[src/rtl/shift_frame_pkg.sv]
// ---------------------------------------------------------------------------
// shift_frame_pkg
// Shared definitions for the shift_frame_tx serial framer.
//
// Contents:
//   DATA_W                - width of the parallel word taken from the
//                           upstream shift-register stage
//   FRAME_BITS_NO_PARITY  - start + data + stop bit count with no parity bit
//   state_e               - framer state encoding
//   frameBits()           - number of bit periods in one frame
//   evenParity()          - parity bit that makes the total count of ones even
// ---------------------------------------------------------------------------
package shift_frame_pkg;

   localparam int DATA_W = 4;

   localparam int FRAME_BITS_NO_PARITY = 2 + DATA_W;

   typedef enum logic [2:0] {
      ST_IDLE   = 3'd0,
      ST_START  = 3'd1,
      ST_DATA   = 3'd2,
      ST_PARITY = 3'd3,
      ST_STOP   = 3'd4
   } state_e;

   // A frame is start + data + stop, plus one extra period when parity is on.
   function automatic int frameBits(input int parityEn);
      return FRAME_BITS_NO_PARITY + ((parityEn != 0) ? 1 : 0);
   endfunction

   // XOR of all data bits; appending it gives an even number of ones.
   function automatic logic evenParity(input logic [DATA_W-1:0] word);
      return ^word;
   endfunction

endpackage

[src/rtl/shift_frame_tx_bit_tick_gen.sv]
// ---------------------------------------------------------------------------
// bit_tick_gen
// Bit-period timer for the serial framer. Counts clock cycles within one
// serial bit and raises tick in the last cycle of that bit, after which the
// count wraps to zero so the next bit starts with a fresh period.
//
// Parameters:
//   CLKS_PER_BIT - clock cycles each serial bit is held (1..256)
// Ports:
//   clk  - clock, rising edge active
//   rst  - asynchronous active-high reset, clears the count
//   load - holds the count at zero (used while the framer is idle so the
//          start bit always begins on a clean period)
//   tick - high in the final cycle of the current bit period
// ---------------------------------------------------------------------------
module bit_tick_gen #(
   parameter int CLKS_PER_BIT = 4
) (
   input  logic clk,
   input  logic rst,
   input  logic load,
   output logic tick
);

   // With one cycle per bit the counter never moves, but keep a 1-bit
   // register so the widths stay legal.
   localparam int CW = (CLKS_PER_BIT > 1) ? $clog2(CLKS_PER_BIT) : 1;
   localparam logic [CW-1:0] LAST_COUNT = CW'(CLKS_PER_BIT - 1);

   logic [CW-1:0] count_q;
   logic [CW-1:0] count_d;

   assign tick = (count_q == LAST_COUNT);

   // The counter reloads at every bit boundary (tick) and is parked at zero
   // while load is held, so every bit lasts exactly CLKS_PER_BIT cycles.
   always_comb begin
      count_d = count_q + CW'(1);
      if (load || tick) begin
         count_d = '0;
      end
   end

   // Count register; reset clears it asynchronously.
   always_ff @(posedge clk or posedge rst) begin
      if (rst) begin
         count_q <= '0;
      end else begin
         count_q <= count_d;
      end
   end

endmodule

[src/rtl/shift_frame_tx.sv]
// ---------------------------------------------------------------------------
// shift_frame_tx
// Serialises a 4-bit word into an idle-high frame:
//   start (0), data bits 0..3 LSB first, optional even parity, stop (1).
// Each bit is held for CLKS_PER_BIT clock cycles. A word is accepted with a
// valid/ready handshake and latched, so data_in may change freely afterwards.
//
// Parameters:
//   CLKS_PER_BIT - clock cycles per serial bit (1..256)
//   PARITY_EN    - 1 inserts an even-parity bit, 0 omits it
// Ports:
//   clk      - clock, rising edge active
//   rst      - asynchronous active-high reset, aborts any frame in flight
//   data_in  - parallel word to send
//   in_valid - data_in holds a word to send
//   in_ready - block accepts a word this cycle (idle and out of reset)
//   tx_out   - serial line, idle high
//   busy     - high while a frame is on the line
//   done     - one-cycle pulse in the first idle cycle after a stop bit
// ---------------------------------------------------------------------------
module shift_frame_tx
   import shift_frame_pkg::*;
#(
   parameter int CLKS_PER_BIT = 4,
   parameter int PARITY_EN    = 1
) (
   input  logic              clk,
   input  logic              rst,
   input  logic [DATA_W-1:0] data_in,
   input  logic              in_valid,
   output logic              in_ready,
   output logic              tx_out,
   output logic              busy,
   output logic              done
);

   localparam logic [1:0] LAST_BIT_IDX = 2'(DATA_W - 1);

   state_e            state_q;
   state_e            state_d;
   logic [DATA_W-1:0] hold_q;
   logic [DATA_W-1:0] hold_d;
   logic [1:0]        bitIdx_q;
   logic [1:0]        bitIdx_d;
   logic              done_q;
   logic              done_d;

   logic              tick;
   logic              tickLoad;
   logic              accept;

   // Ready only in IDLE and never while reset is held, so nothing can be
   // latched during reset and the first accept is possible right after it.
   assign in_ready = (state_q == ST_IDLE) && !rst;
   assign accept   = in_ready && in_valid;

   // Keep the bit timer parked at zero while idle; the start bit then gets a
   // full period beginning in the cycle right after the accept edge.
   assign tickLoad = (state_q == ST_IDLE);

   bit_tick_gen #(
      .CLKS_PER_BIT (CLKS_PER_BIT)
   ) u_bitTick (
      .clk  (clk),
      .rst  (rst),
      .load (tickLoad),
      .tick (tick)
   );

   // Next-state logic. Every non-idle state waits for tick so each bit is
   // held exactly one bit period. The STOP->IDLE move arms the done pulse,
   // which therefore appears in the first IDLE cycle; that cycle is also
   // ready, so a waiting word goes out with no extra idle gap.
   always_comb begin
      state_d  = state_q;
      hold_d   = hold_q;
      bitIdx_d = bitIdx_q;
      done_d   = 1'b0;

      case (state_q)
         ST_IDLE: begin
            if (accept) begin
               hold_d   = data_in;
               bitIdx_d = '0;
               state_d  = ST_START;
            end
         end
         ST_START: begin
            if (tick) begin
               bitIdx_d = '0;
               state_d  = ST_DATA;
            end
         end
         ST_DATA: begin
            if (tick) begin
               if (bitIdx_q == LAST_BIT_IDX) begin
                  bitIdx_d = '0;
                  state_d  = (PARITY_EN != 0) ? ST_PARITY : ST_STOP;
               end else begin
                  bitIdx_d = bitIdx_q + 2'd1;
               end
            end
         end
         ST_PARITY: begin
            if (tick) begin
               state_d = ST_STOP;
            end
         end
         ST_STOP: begin
            if (tick) begin
               done_d  = 1'b1;
               state_d = ST_IDLE;
            end
         end
         default: begin
            state_d  = ST_IDLE;
            bitIdx_d = '0;
         end
      endcase
   end

   // State, holding register, bit index and done flag. Reset is
   // asynchronous so a frame in flight is dropped immediately, without a
   // done pulse.
   always_ff @(posedge clk or posedge rst) begin
      if (rst) begin
         state_q  <= ST_IDLE;
         hold_q   <= '0;
         bitIdx_q <= '0;
         done_q   <= 1'b0;
      end else begin
         state_q  <= state_d;
         hold_q   <= hold_d;
         bitIdx_q <= bitIdx_d;
         done_q   <= done_d;
      end
   end

   // Line driver, decoded straight from the registered state. Because reset
   // forces IDLE asynchronously, the line returns high as soon as rst rises.
   always_comb begin
      tx_out = 1'b1;
      case (state_q)
         ST_START:  tx_out = 1'b0;
         ST_DATA:   tx_out = hold_q[bitIdx_q];
         ST_PARITY: tx_out = evenParity(hold_q);
         default:   tx_out = 1'b1;
      endcase
   end

   assign busy = (state_q != ST_IDLE);
   assign done = done_q;

endmodule

[config.mk]
export PLATFORM = ihp-sg13g2
export DESIGN_NAME = shift_frame_tx
export DESIGN_NICKNAME = d
export VERILOG_FILES = /design/src/rtl/shift_frame_pkg.sv /design/src/rtl/shift_frame_tx_bit_tick_gen.sv /design/src/rtl/shift_frame_tx.sv
export SDC_FILE = /design/constraint.sdc
export NUM_CORES = 1
export LEC_CHECK = 0
export BUFFER_PORTS_ARGS = -buffer_cell sg13g2_buf_4
export CORE_AREA = 24 24 87 90
export CTS_CLUSTER_SIZE = 5
export DETAILED_ROUTE_END_ITERATION = 8
export DIE_AREA = 0 0 111 114
export PLACE_DENSITY = 0.56
export SYNTH_ARGS = -nofsm -noshare
export SYNTH_HDL_FRONTEND = slang
export SYNTH_SLANG_ARGS = --single-unit
[constraint.sdc]
create_clock -name clk -period 1 [get_ports clk]
set_clock_uncertainty 0.05 [all_clocks]
set_input_delay 0.2 -clock clk [delete_from_list [all_inputs] [get_ports clk]]
set_output_delay 0.2 -clock clk [all_outputs]
set_load 0.02 [all_outputs]
Word level (Yosys, flattened, before mapping)
Cells that the tools add are included.

storage, ports and cells
  output and inout bits = 4
  word-level logic and storage cells = 50
  register bits after elaboration = 12

cells by class
  add/subtract/negate cells = 2
  magnitude comparators = 1
  eq/ne operators = 12
  bitwise operators = 1
  mux-type cells = 18
  reduce and logical (&&, ||, !) cells = 11

operators with widths
  kind                                                                           number
  3-bit 2-to-1 mux                                                               6
  3-bit case mux with 5 select lines                                             1
  2-bit 2-to-1 mux                                                               5
  2-bit by 1-bit inequality test with 1-bit output (second input constant)       4
  2-bit case mux with 4 select lines                                             1
  3-bit by 2-bit equality test with 1-bit output (second input constant)         2
  6-bit AND reduction                                                            1
  2-bit by 1-bit adder with 2-bit output (second input constant)                 2
  2-bit equality test (second input constant)                                    2
  2-bit inequality test (second input constant)                                  2
  4-bit AND reduction                                                            1
  4-bit XOR reduction                                                            1
  3-bit by 1-bit equality test with 1-bit output (second input constant)         1
  3-bit equality test (second input constant)                                    1
  3-bit zero test                                                                1
  2-bit by 3-bit less-than comparator with 1-bit output (second input constant)  1
  1-bit 2-to-1 mux                                                               3
  1-bit case mux with 3 select lines                                             1
  3-bit nonzero test                                                             1
  1-bit binary-select mux with 2-bit select                                      1
  1-bit logical AND                                                              2
  2-bit AND reduction                                                            1
  2-bit OR reduction                                                             1
  1-bit zero test                                                                1
  other kinds (2)                                                                2

Logic depth before layout (Yosys ltp)
Gate-level depths: netlist of run 1.

  depth in word-level cells = 5
  depth in mapped cells = 4
  mapped depth without buffers = 4

Cells and area by module
From an unflattened synthesis of run 1, not the netlist that was laid out.

unflattened totals
  cell total of the unflattened synthesis = 68
  area total of the unflattened synthesis = 1188.4 µm²

modules (own cells, without submodules)
  module          area each (µm²)  cells an instance  times used
  shift_frame_tx  1046.9           61                 1
  bit_tick_gen    141.5            7                  1

Worst setup path before layout of run 1
OpenSTA, ideal clock, no wires.

  kind = flip-flop to output port
  start = register bitIdx_q[0]
  end = output port tx_out
  slack = 0.017 ns
  cell stages (with the launch flop) = 4
  arrival time = 0.733 ns
  path through = dfrbpq_1 > mux4_1 > o21ai_1 > nand3b_1

between the ends
  longest elaborated chain between the ends = 3

RTL lines
  element                                    RTL line               RTL
  start: declaration                         shift_frame_tx.sv:43   logic [1:0] bitIdx_q;
  start signal: assignment                   shift_frame_tx.sv:134  bitIdx_q <= bitIdx_d;
  1-bit binary-select mux with 2-bit select  shift_frame_tx.sv:145  ST_DATA: tx_out = hold_q[bitIdx_q];
  1-bit 2-to-1 mux (not written as such)     shift_frame_tx.sv:145
  1-bit case mux with 3 select lines         shift_frame_tx.sv:143  case (state_q)
  end: declaration                           shift_frame_tx.sv:32   output logic tx_out,

Every way passes these cells. The select of a mux whose other input is x is not followed.

Worst setup path after layout of run 1
Same ends and word-level chain as after synthesis.

==> results of run 1 <==
worst max-delay path, stage by stage, from the launching register on:
cell	delay, ns
dfrbpq_2	0.21
mux4_1	0.22
o21ai_1	0.10
nand3b_1	0.10
buf_4	0.10
logic make-up after synthesis:
| family | after synthesis | synth area share |
|---|---|---|
| compound gates | 9 | 0.0880 |
| xor+xnor | 5 | 0.0640 |
| buf+inv | 4 | 0.0192 |
| flops | 12 | 0.518 |
| mux | 5 | 0.0976 |
| simple gates | 25 | 0.213 |
final cells by class:
type | count | area, um^2
fill | 249 | 2370
sequential | 12 | 597
multi-input combinational | 44 | 528
timing repair buffer | 21 | 254
clock buffer | 3 | 27.2
inverter | 4 | 23.6
layer usage:
metal   wire, um  GRT usage  up-vias  share of wire
Metal3       997     0.0423        8           0.53
Metal5         0          0        -              0
Metal1         -          -      267              -
Metal2       848     0.0540      237           0.45
Metal4        27          0        0          0.014
sequential cells by signal (all words and copies together) (netlist names):
register / flops
hold_q: 4
bitIdx_q: 2
u_bitTick.count_q: 2
done: 1
state_q: 3
power groups by stage:
stage	registers, mW	logic (mW)	clock network, mW
after CTS	1.04	0.763	0.159
after floorplan	1.03	0.475	0
after detailed placement	1.06	0.682	0
after global placement	1.06	0.683	0
after global routing	1.07	0.858	0.173
final	1.05	0.775	0.155
layout by cell type, fill, tap and decap left out, types with 2 or more instances in the layout:
master,Yosys,routed
mux2_1,4,4
buf_2,0,5
nand2b_1,4,4
dfrbpq_1,12,7
nand3b_1,2,2
xnor2_1,4,4
a21o_1,3,3
nor2_1,6,5
dfrbpq_2,0,5
a21oi_1,2,2
and3_1,2,2
o21ai_1,2,2
buf_8,0,2
nand3_1,2,2
buf_1,0,8
nand2_1,2,2
inv_1,4,3
buf_4,0,9
repair_timing:
item,CTS,global route
pin swaps,1,1
gates resized for setup,5,4
cloned,0,0
setup buffers,7,0
setup endpoints to repair,3,7
metrics by stage:
stage	total power, mW	worst slack, ns	util	hold WS, ns
floorplan	1.51	0.0166	-	0.230
global placement	1.74	0.0139	0.350	0.251
detailed placement	1.74	0.0195	0.350	0.251
CTS	1.97	-0.159	0.374	0.162
global route	2.10	-0.202	0.376	0.158
finish	1.98	-0.141	0.376	0.168
path summary, 6_finish.rpt:
path	slack, ns	startpoint	end
max in group asynchronous	0.43	rst	done
min in group asynchronous	0.36	rst	hold_q[2]
min reg2reg	0.27	u_bitTick.count_q[0]	u_bitTick.count_q[0]
max reg2reg	0.09	state_q[1]	bitIdx_q[0]
max	-0.14	bitIdx_q[0]	tx_out
min	0.17	data_in[0]	hold_q[0]
==> summary.md, run 1 <==
| Metric | Value |
|---|---|
| Status | finished, violations left |
| Violated checks | negative setup slack |
| Cell leakage power | 156 nW |
| H-tree depth | 1 |
| Final Hold Viols | 0 |
| Period utilization | 1.14 |
| Initial antenna violation count | 0 |
| Overall global routing resource usage | 0.0237 |
| Cell Area, Synth | 1130 um^2 |
| Post-DP HPWL | about 1.4 mm |
| Crit path max fanout | 2 |
| Wire length of the first global-routing pass | 3.29 mm |
| Vias in the first global route | between 500 and 600 |
| Post-route setup slack | -0.141 ns |
| CORE AREA | 3800 um^2 |
| Post-route non-filler standard cell count | 84 |
| Remaining DRCs | 0 |
| Count of pins over their slew limit | 0 |
| Row count | 16 |
| Die Wd | approximately 110 um |
| Most common cell in the netlist | dfrbpq_1 |
| Final GP Congestion | ~0.5 |
| Clock-pin slew on the worst setup and hold paths | 0.06 ns |
| Nets@finish | 93 |
| Yosys cell types | 24 |
| Initial core utilization | 0.298 |
| Cell taking the most area after synthesis | dfrbpq_1 |
| CP Class | reg2out |
| CTS buffer count | 3 |
| Die height | 114 um |
| Flop pwr share | 0.529 |
| Max Freq | 876 MHz |
| CP Launch Type | flop |
| Max_slew headroom | 0.919 |
| Gr ovfl total | 0 |
| TritonCTS clock tree | built |
| TNS Setup | -0.141 ns |
| Most instantiated cells after synthesis | dfrbpq_1, nor2_1 |
| DRT Pass-1 Iters | 2 |
| Tightest Hold Check Type | in2reg |
| Routed Antenna Nets | 0 |
| Internal | 1.41 mW |
| Io pins | 11 |
| Clock Sinks | 12 |
| Most used DFF post-synth | dfrbpq_1 |
| Die ar. | 12,700 um^2 |
| Proportion of layout cells with a drive suffix above 1 | 0.310 |
| Largest net degree at the start of global routing | 8 |
| Post-route cell area | 1430 um^2 |
| Later-pin clock latency in the skew report | 0.17 ns |
| Routed WL | about 1.9 mm |
| Area growth, synth to finish | 26.1% |
| Combinational power share | 0.392 |
| Post-layout minimum cycle time | 1.14 ns |
| Initial DRC count | 58 |
| Via count | 512 |
| Register area share after synthesis | 0.518 |
| Port Buffers | 10 |
| Max cap viols | 0 |
| Power Dens Cells | 1380 nW/um^2 |
| CTS Hold Bufs | 0 |
| Yosys warnings | 1 |
| Peak VDD IR | 0.0114 V |
| Top cells by area, synth | dfrbpq_1, mux2_1, xnor2_1 |
| Number of synthesized register bits | 12 |
| CTS Buffer Depth | 2 |
| Ant. Diodes | 0 |
| CP required | 0.75 ns |
| Average wire per standard cell | 22.3 um |
| RSZ-0062 raised after global routing | true |
| Hold path depth | 2 |
| Placed Area | 1330 um^2 |
| Data arrival, critical path | about 0.89 ns |
| Clock power share | 0.079 |
| Syn Inst Count | 60 |
| Synth Area per Inst | 18.9 um^2 |
| R2r worst-path depth | 5 |
| Synthesized netlist net count | 67 |
| Root buffer cell | buf_2 |
| Placed cells | 75 |
| Yosys top cell area share | 0.518 |
| Final setup fails | 1 |
| Pins over their fanout limit | 0 |
| Worst-Margin Slew | 0.202 ns |
| Sw power | 563 uW |
| Vias per inst | between 6 and 7 |
| Switching Fraction | 0.285 |
| Critical Path Sink Type | output port |
| # Taps | 0 |
Power figures use the tool's default switching activity.
==> run 2: changes to the inputs <==
Settings changed: PLACE_DENSITY 0.56 to 0.57, SYNTH_HIERARCHICAL set to 1.
==> summary.md, run 2 <==
| Metric | Value |
|---|---|
| Register area share after synthesis | 0.495 |
| Most used DFF post-synth | dfrbpq_1 |
| Initial DRC count | 45 |
| Clock power share | 0.075 |
| Wire length of the first global-routing pass | 2.98 mm |
| Row count | 16 |
| Syn Inst Count | between 60 and 70 |
| Power Dens Cells | 1410 nW/um^2 |
| CP required | 0.75 ns |
| Die height | 114 um |
| Ant. Diodes | 0 |
| Later-pin clock latency in the skew report | 0.17 ns |
| CTS buffer count | 3 |
| CP Class | reg2out |
| CORE AREA | between 3000 and 4000 um^2 |
| Max cap viols | 0 |
| Commonest non-fill, non-tap cell in the layout | buf_4 |
| Die Wd | 111 um |
| Remaining DRCs | 0 |
| Average wire per standard cell | 20.8 um |
| Routed Antenna Nets | 0 |
| Worst hold margin | 0.171 ns |
| Max Used Layer | Metal4 |
| Count of pins over their slew limit | 0 |
| Final setup fails | 1 |
| Number of synthesized register bits | 12 |
| Tightest Hold Check Type | in2reg |
| Internal | 1.43 mW |
| Area growth, synth to finish | 19.5% |
| R2r setup slk | roughly 0.01 ns |
| Data arrival, critical path | 0.87 ns |
| Cell taking the most area after synthesis | dfrbpq_1 |
| Die ar. | between 10,000 and 15,000 um^2 |
| Cell Area, Synth | 1190 um^2 |
| Critical Path Sink Type | output port |
| Clock-pin slew on the worst setup and hold paths | 0.06 ns |
| Metal2 wire length | 1.07 mm |
| CTS Hold Bufs | 0 |
| Vias in the first global route | 496 |
| Most frequent cells in the layout | buf_4, inv_1, nor2_1, buf_2 |
| Vias per inst | around 5.7 |
| Core Util, Final | 0.374 |
| DRT Pass-1 Iters | 4 |
| Largest net degree at the start of global routing | 8 |
| TNS Setup | -0.117 ns |
| TritonCTS clock tree | built |
| Root buffer cell | buf_2 |
| Final Hold Viols | 0 |
| Nets@finish | 98 |
| Compound-Gate Fraction of Synth Area | 0.0962 |
| Wire length on Metal4 | 46 um |
| Routed WL | 1.85 mm |
| Flop pwr share | 0.520 |
| Xor and xnor area share after synthesis | 0.0611 |
| Initial antenna violation count | 0 |
| Max reg flops | 4 |
| Combinational power share | 0.404 |
| Status | finished, violations left |
| H-tree depth | 1 |
| Mux cell area share after synthesis | 0.0931 |
| Biggest regs | hold_q (4), state_q (3) |
| Yosys warnings | 4 |
| Sw power | 576 uW |
| Most common cell in the netlist | dfrbpq_1 |
| Crit-path slowest cell | dfrbpq_2 |
| WL Metal3 | 733 um |
| Crit path max fanout | 3 |
| Proportion of layout cells with a drive suffix above 1 | 0.315 |
| Simple-Gate Fraction of Synth Area | 0.186 |
| Max_slew headroom | 0.934 |
| Synthesized netlist net count | 75 |
| Cell leakage power | 155 nW |
| Pins over their fanout limit | 0 |
| Crit-path cells | buf_1 -> mux4_1 -> nor2_1 -> o21ai_1 -> buf_4 |
| Violated checks | negative setup slack |
| Filler cells | 250 |
| Via count | 509 |
| Initial core utilization | 0.313 |
| Final GP Congestion | 0.462 |
| Max stage delay on crit path | 0.21 ns |
| Io pins | 11 |
| Yosys top cell area share | 0.495 |
| Main combinational cell family by area after synthesis | simple AND/OR/NAND/NOR gates |
| Gr ovfl total | 0 |
| Most instantiated cells after synthesis | dfrbpq_1, inv_1, nor2_1 |
| RSZ-0062 raised after global routing | true |
| Post-DP HPWL | 1.49 mm |
| Period utilization | 1.12 |
| CTS Buffer Depth | 2 |
| Port Buffers | 10 |
| Peak VDD IR | 0.0157 V |
| Synth Area per Inst | about 17 um^2 |
| Top cells by area, synth | dfrbpq_1, mux2_1, nor2_1 |
| Overall global routing resource usage | 0.0225 |
| Worst-Margin Slew | about 0.17 ns |
| Switching Fraction | 0.287 |
| Post-layout minimum cycle time | 1.12 ns |
| Post-route setup slack | -0.117 ns |
| Yosys cell types | 24 |
| Max Freq | 895 MHz |
| CP Launch Type | flop |
| Top reg by flops | hold_q |
| # Taps | 0 |
| Clock Sinks | 12 |
[run 2: cell count changes in the layout (fill, tap and decap cells not counted), sizes merged, moves of 2 or more]
cell and change:
nor2 +2, o21ai +3, inv +4, nand2 -2, nand3b -2, a21oi +3
a21o -2
[run 2: cell type report]
type / count / area (um^2) / area share
multi-input cells: 46 / 524 / 0.369
clock buffers: 3 / 27.2 / 0.0192
repair buffers: 20 / 225 / 0.158
inverters: 8 / 45.4 / 0.0319
flip-flops and latches: 12 / 599 / 0.421
[run 2: logic make-up after synthesis]
| group | after synthesis |
|---|---|
| AOI/OAI and AO/OA | 12 |
| xor gates and xnor gates | 5 |
| and+or+nand+nor | 24 |
| DFF | 12 |
| buffers and inverters | 10 |
| muxes | 5 |
[run 2: worst paths after layout]
kind                                       from              endpoint  depth (start not counted)
max                                   hold_q[0]                tx_out                          5
min                                  data_in[2]             hold_q[2]                          2
max reg2reg                          state_q[2]           bitIdx_q[1]                          6
min reg2reg                u_bitTick/count_q[0]  u_bitTick/count_q[0]                          1
max in group asynchronous                   rst            state_q[1]                          3
min in group asynchronous                   rst  u_bitTick/count_q[1]                          2
[run 2: per-layer routing]
layer	vias to the layer above	track usage
Metal5	-	0
Metal3	15	0.0324
Metal1	280	-
Metal2	214	0.0617
Metal4	0	0
[run 2: critical path, delay by kind of cell (launching register included)]
family / cells / cell delay [ns]
AOI/OAI and AO/OA: 1 / 0.10
muxes: 1 / 0.16
and+or+nand+nor: 1 / 0.04
DFF: 1 / 0.21
buffers and inverters: 2 / 0.20
[run 2: power groups by stage]
| stage | combinational [mW] | clock, mW | sequential [mW] |
|---|---|---|---|
| after floorplan | 0.563 | 0 | 1.03 |
| after global placement | 0.755 | 0 | 1.04 |
| after detailed placement | 0.759 | 0 | 1.04 |
| after CTS | 0.792 | 0.161 | 1.04 |
| after global routing | 0.900 | 0.176 | 1.06 |
| final | 0.810 | 0.151 | 1.04 |
[run 2: repair_timing]
item	in CTS	in global routing
setup endpoints to repair	3	9
setup buffers	3	2
pin swaps	2	2
resized for setup	5	5
[run 2: stage by stage]
stage | setup slack (ns) | instance area (um^2) | power [mW] | std cells
3_5_place_dp | 0.0410 | 1340 | 1.80 | 82
2_1_floorplan | 0.0795 | 1190 | 1.59 | 68
4_1_cts | -0.136 | 1400 | 2.00 | 88
5_1_grt | -0.185 | 1420 | 2.13 | 89
6_report | -0.117 | 1420 | 2.00 | 89
3_3_place_gp | 0.0621 | 1340 | 1.80 | 82
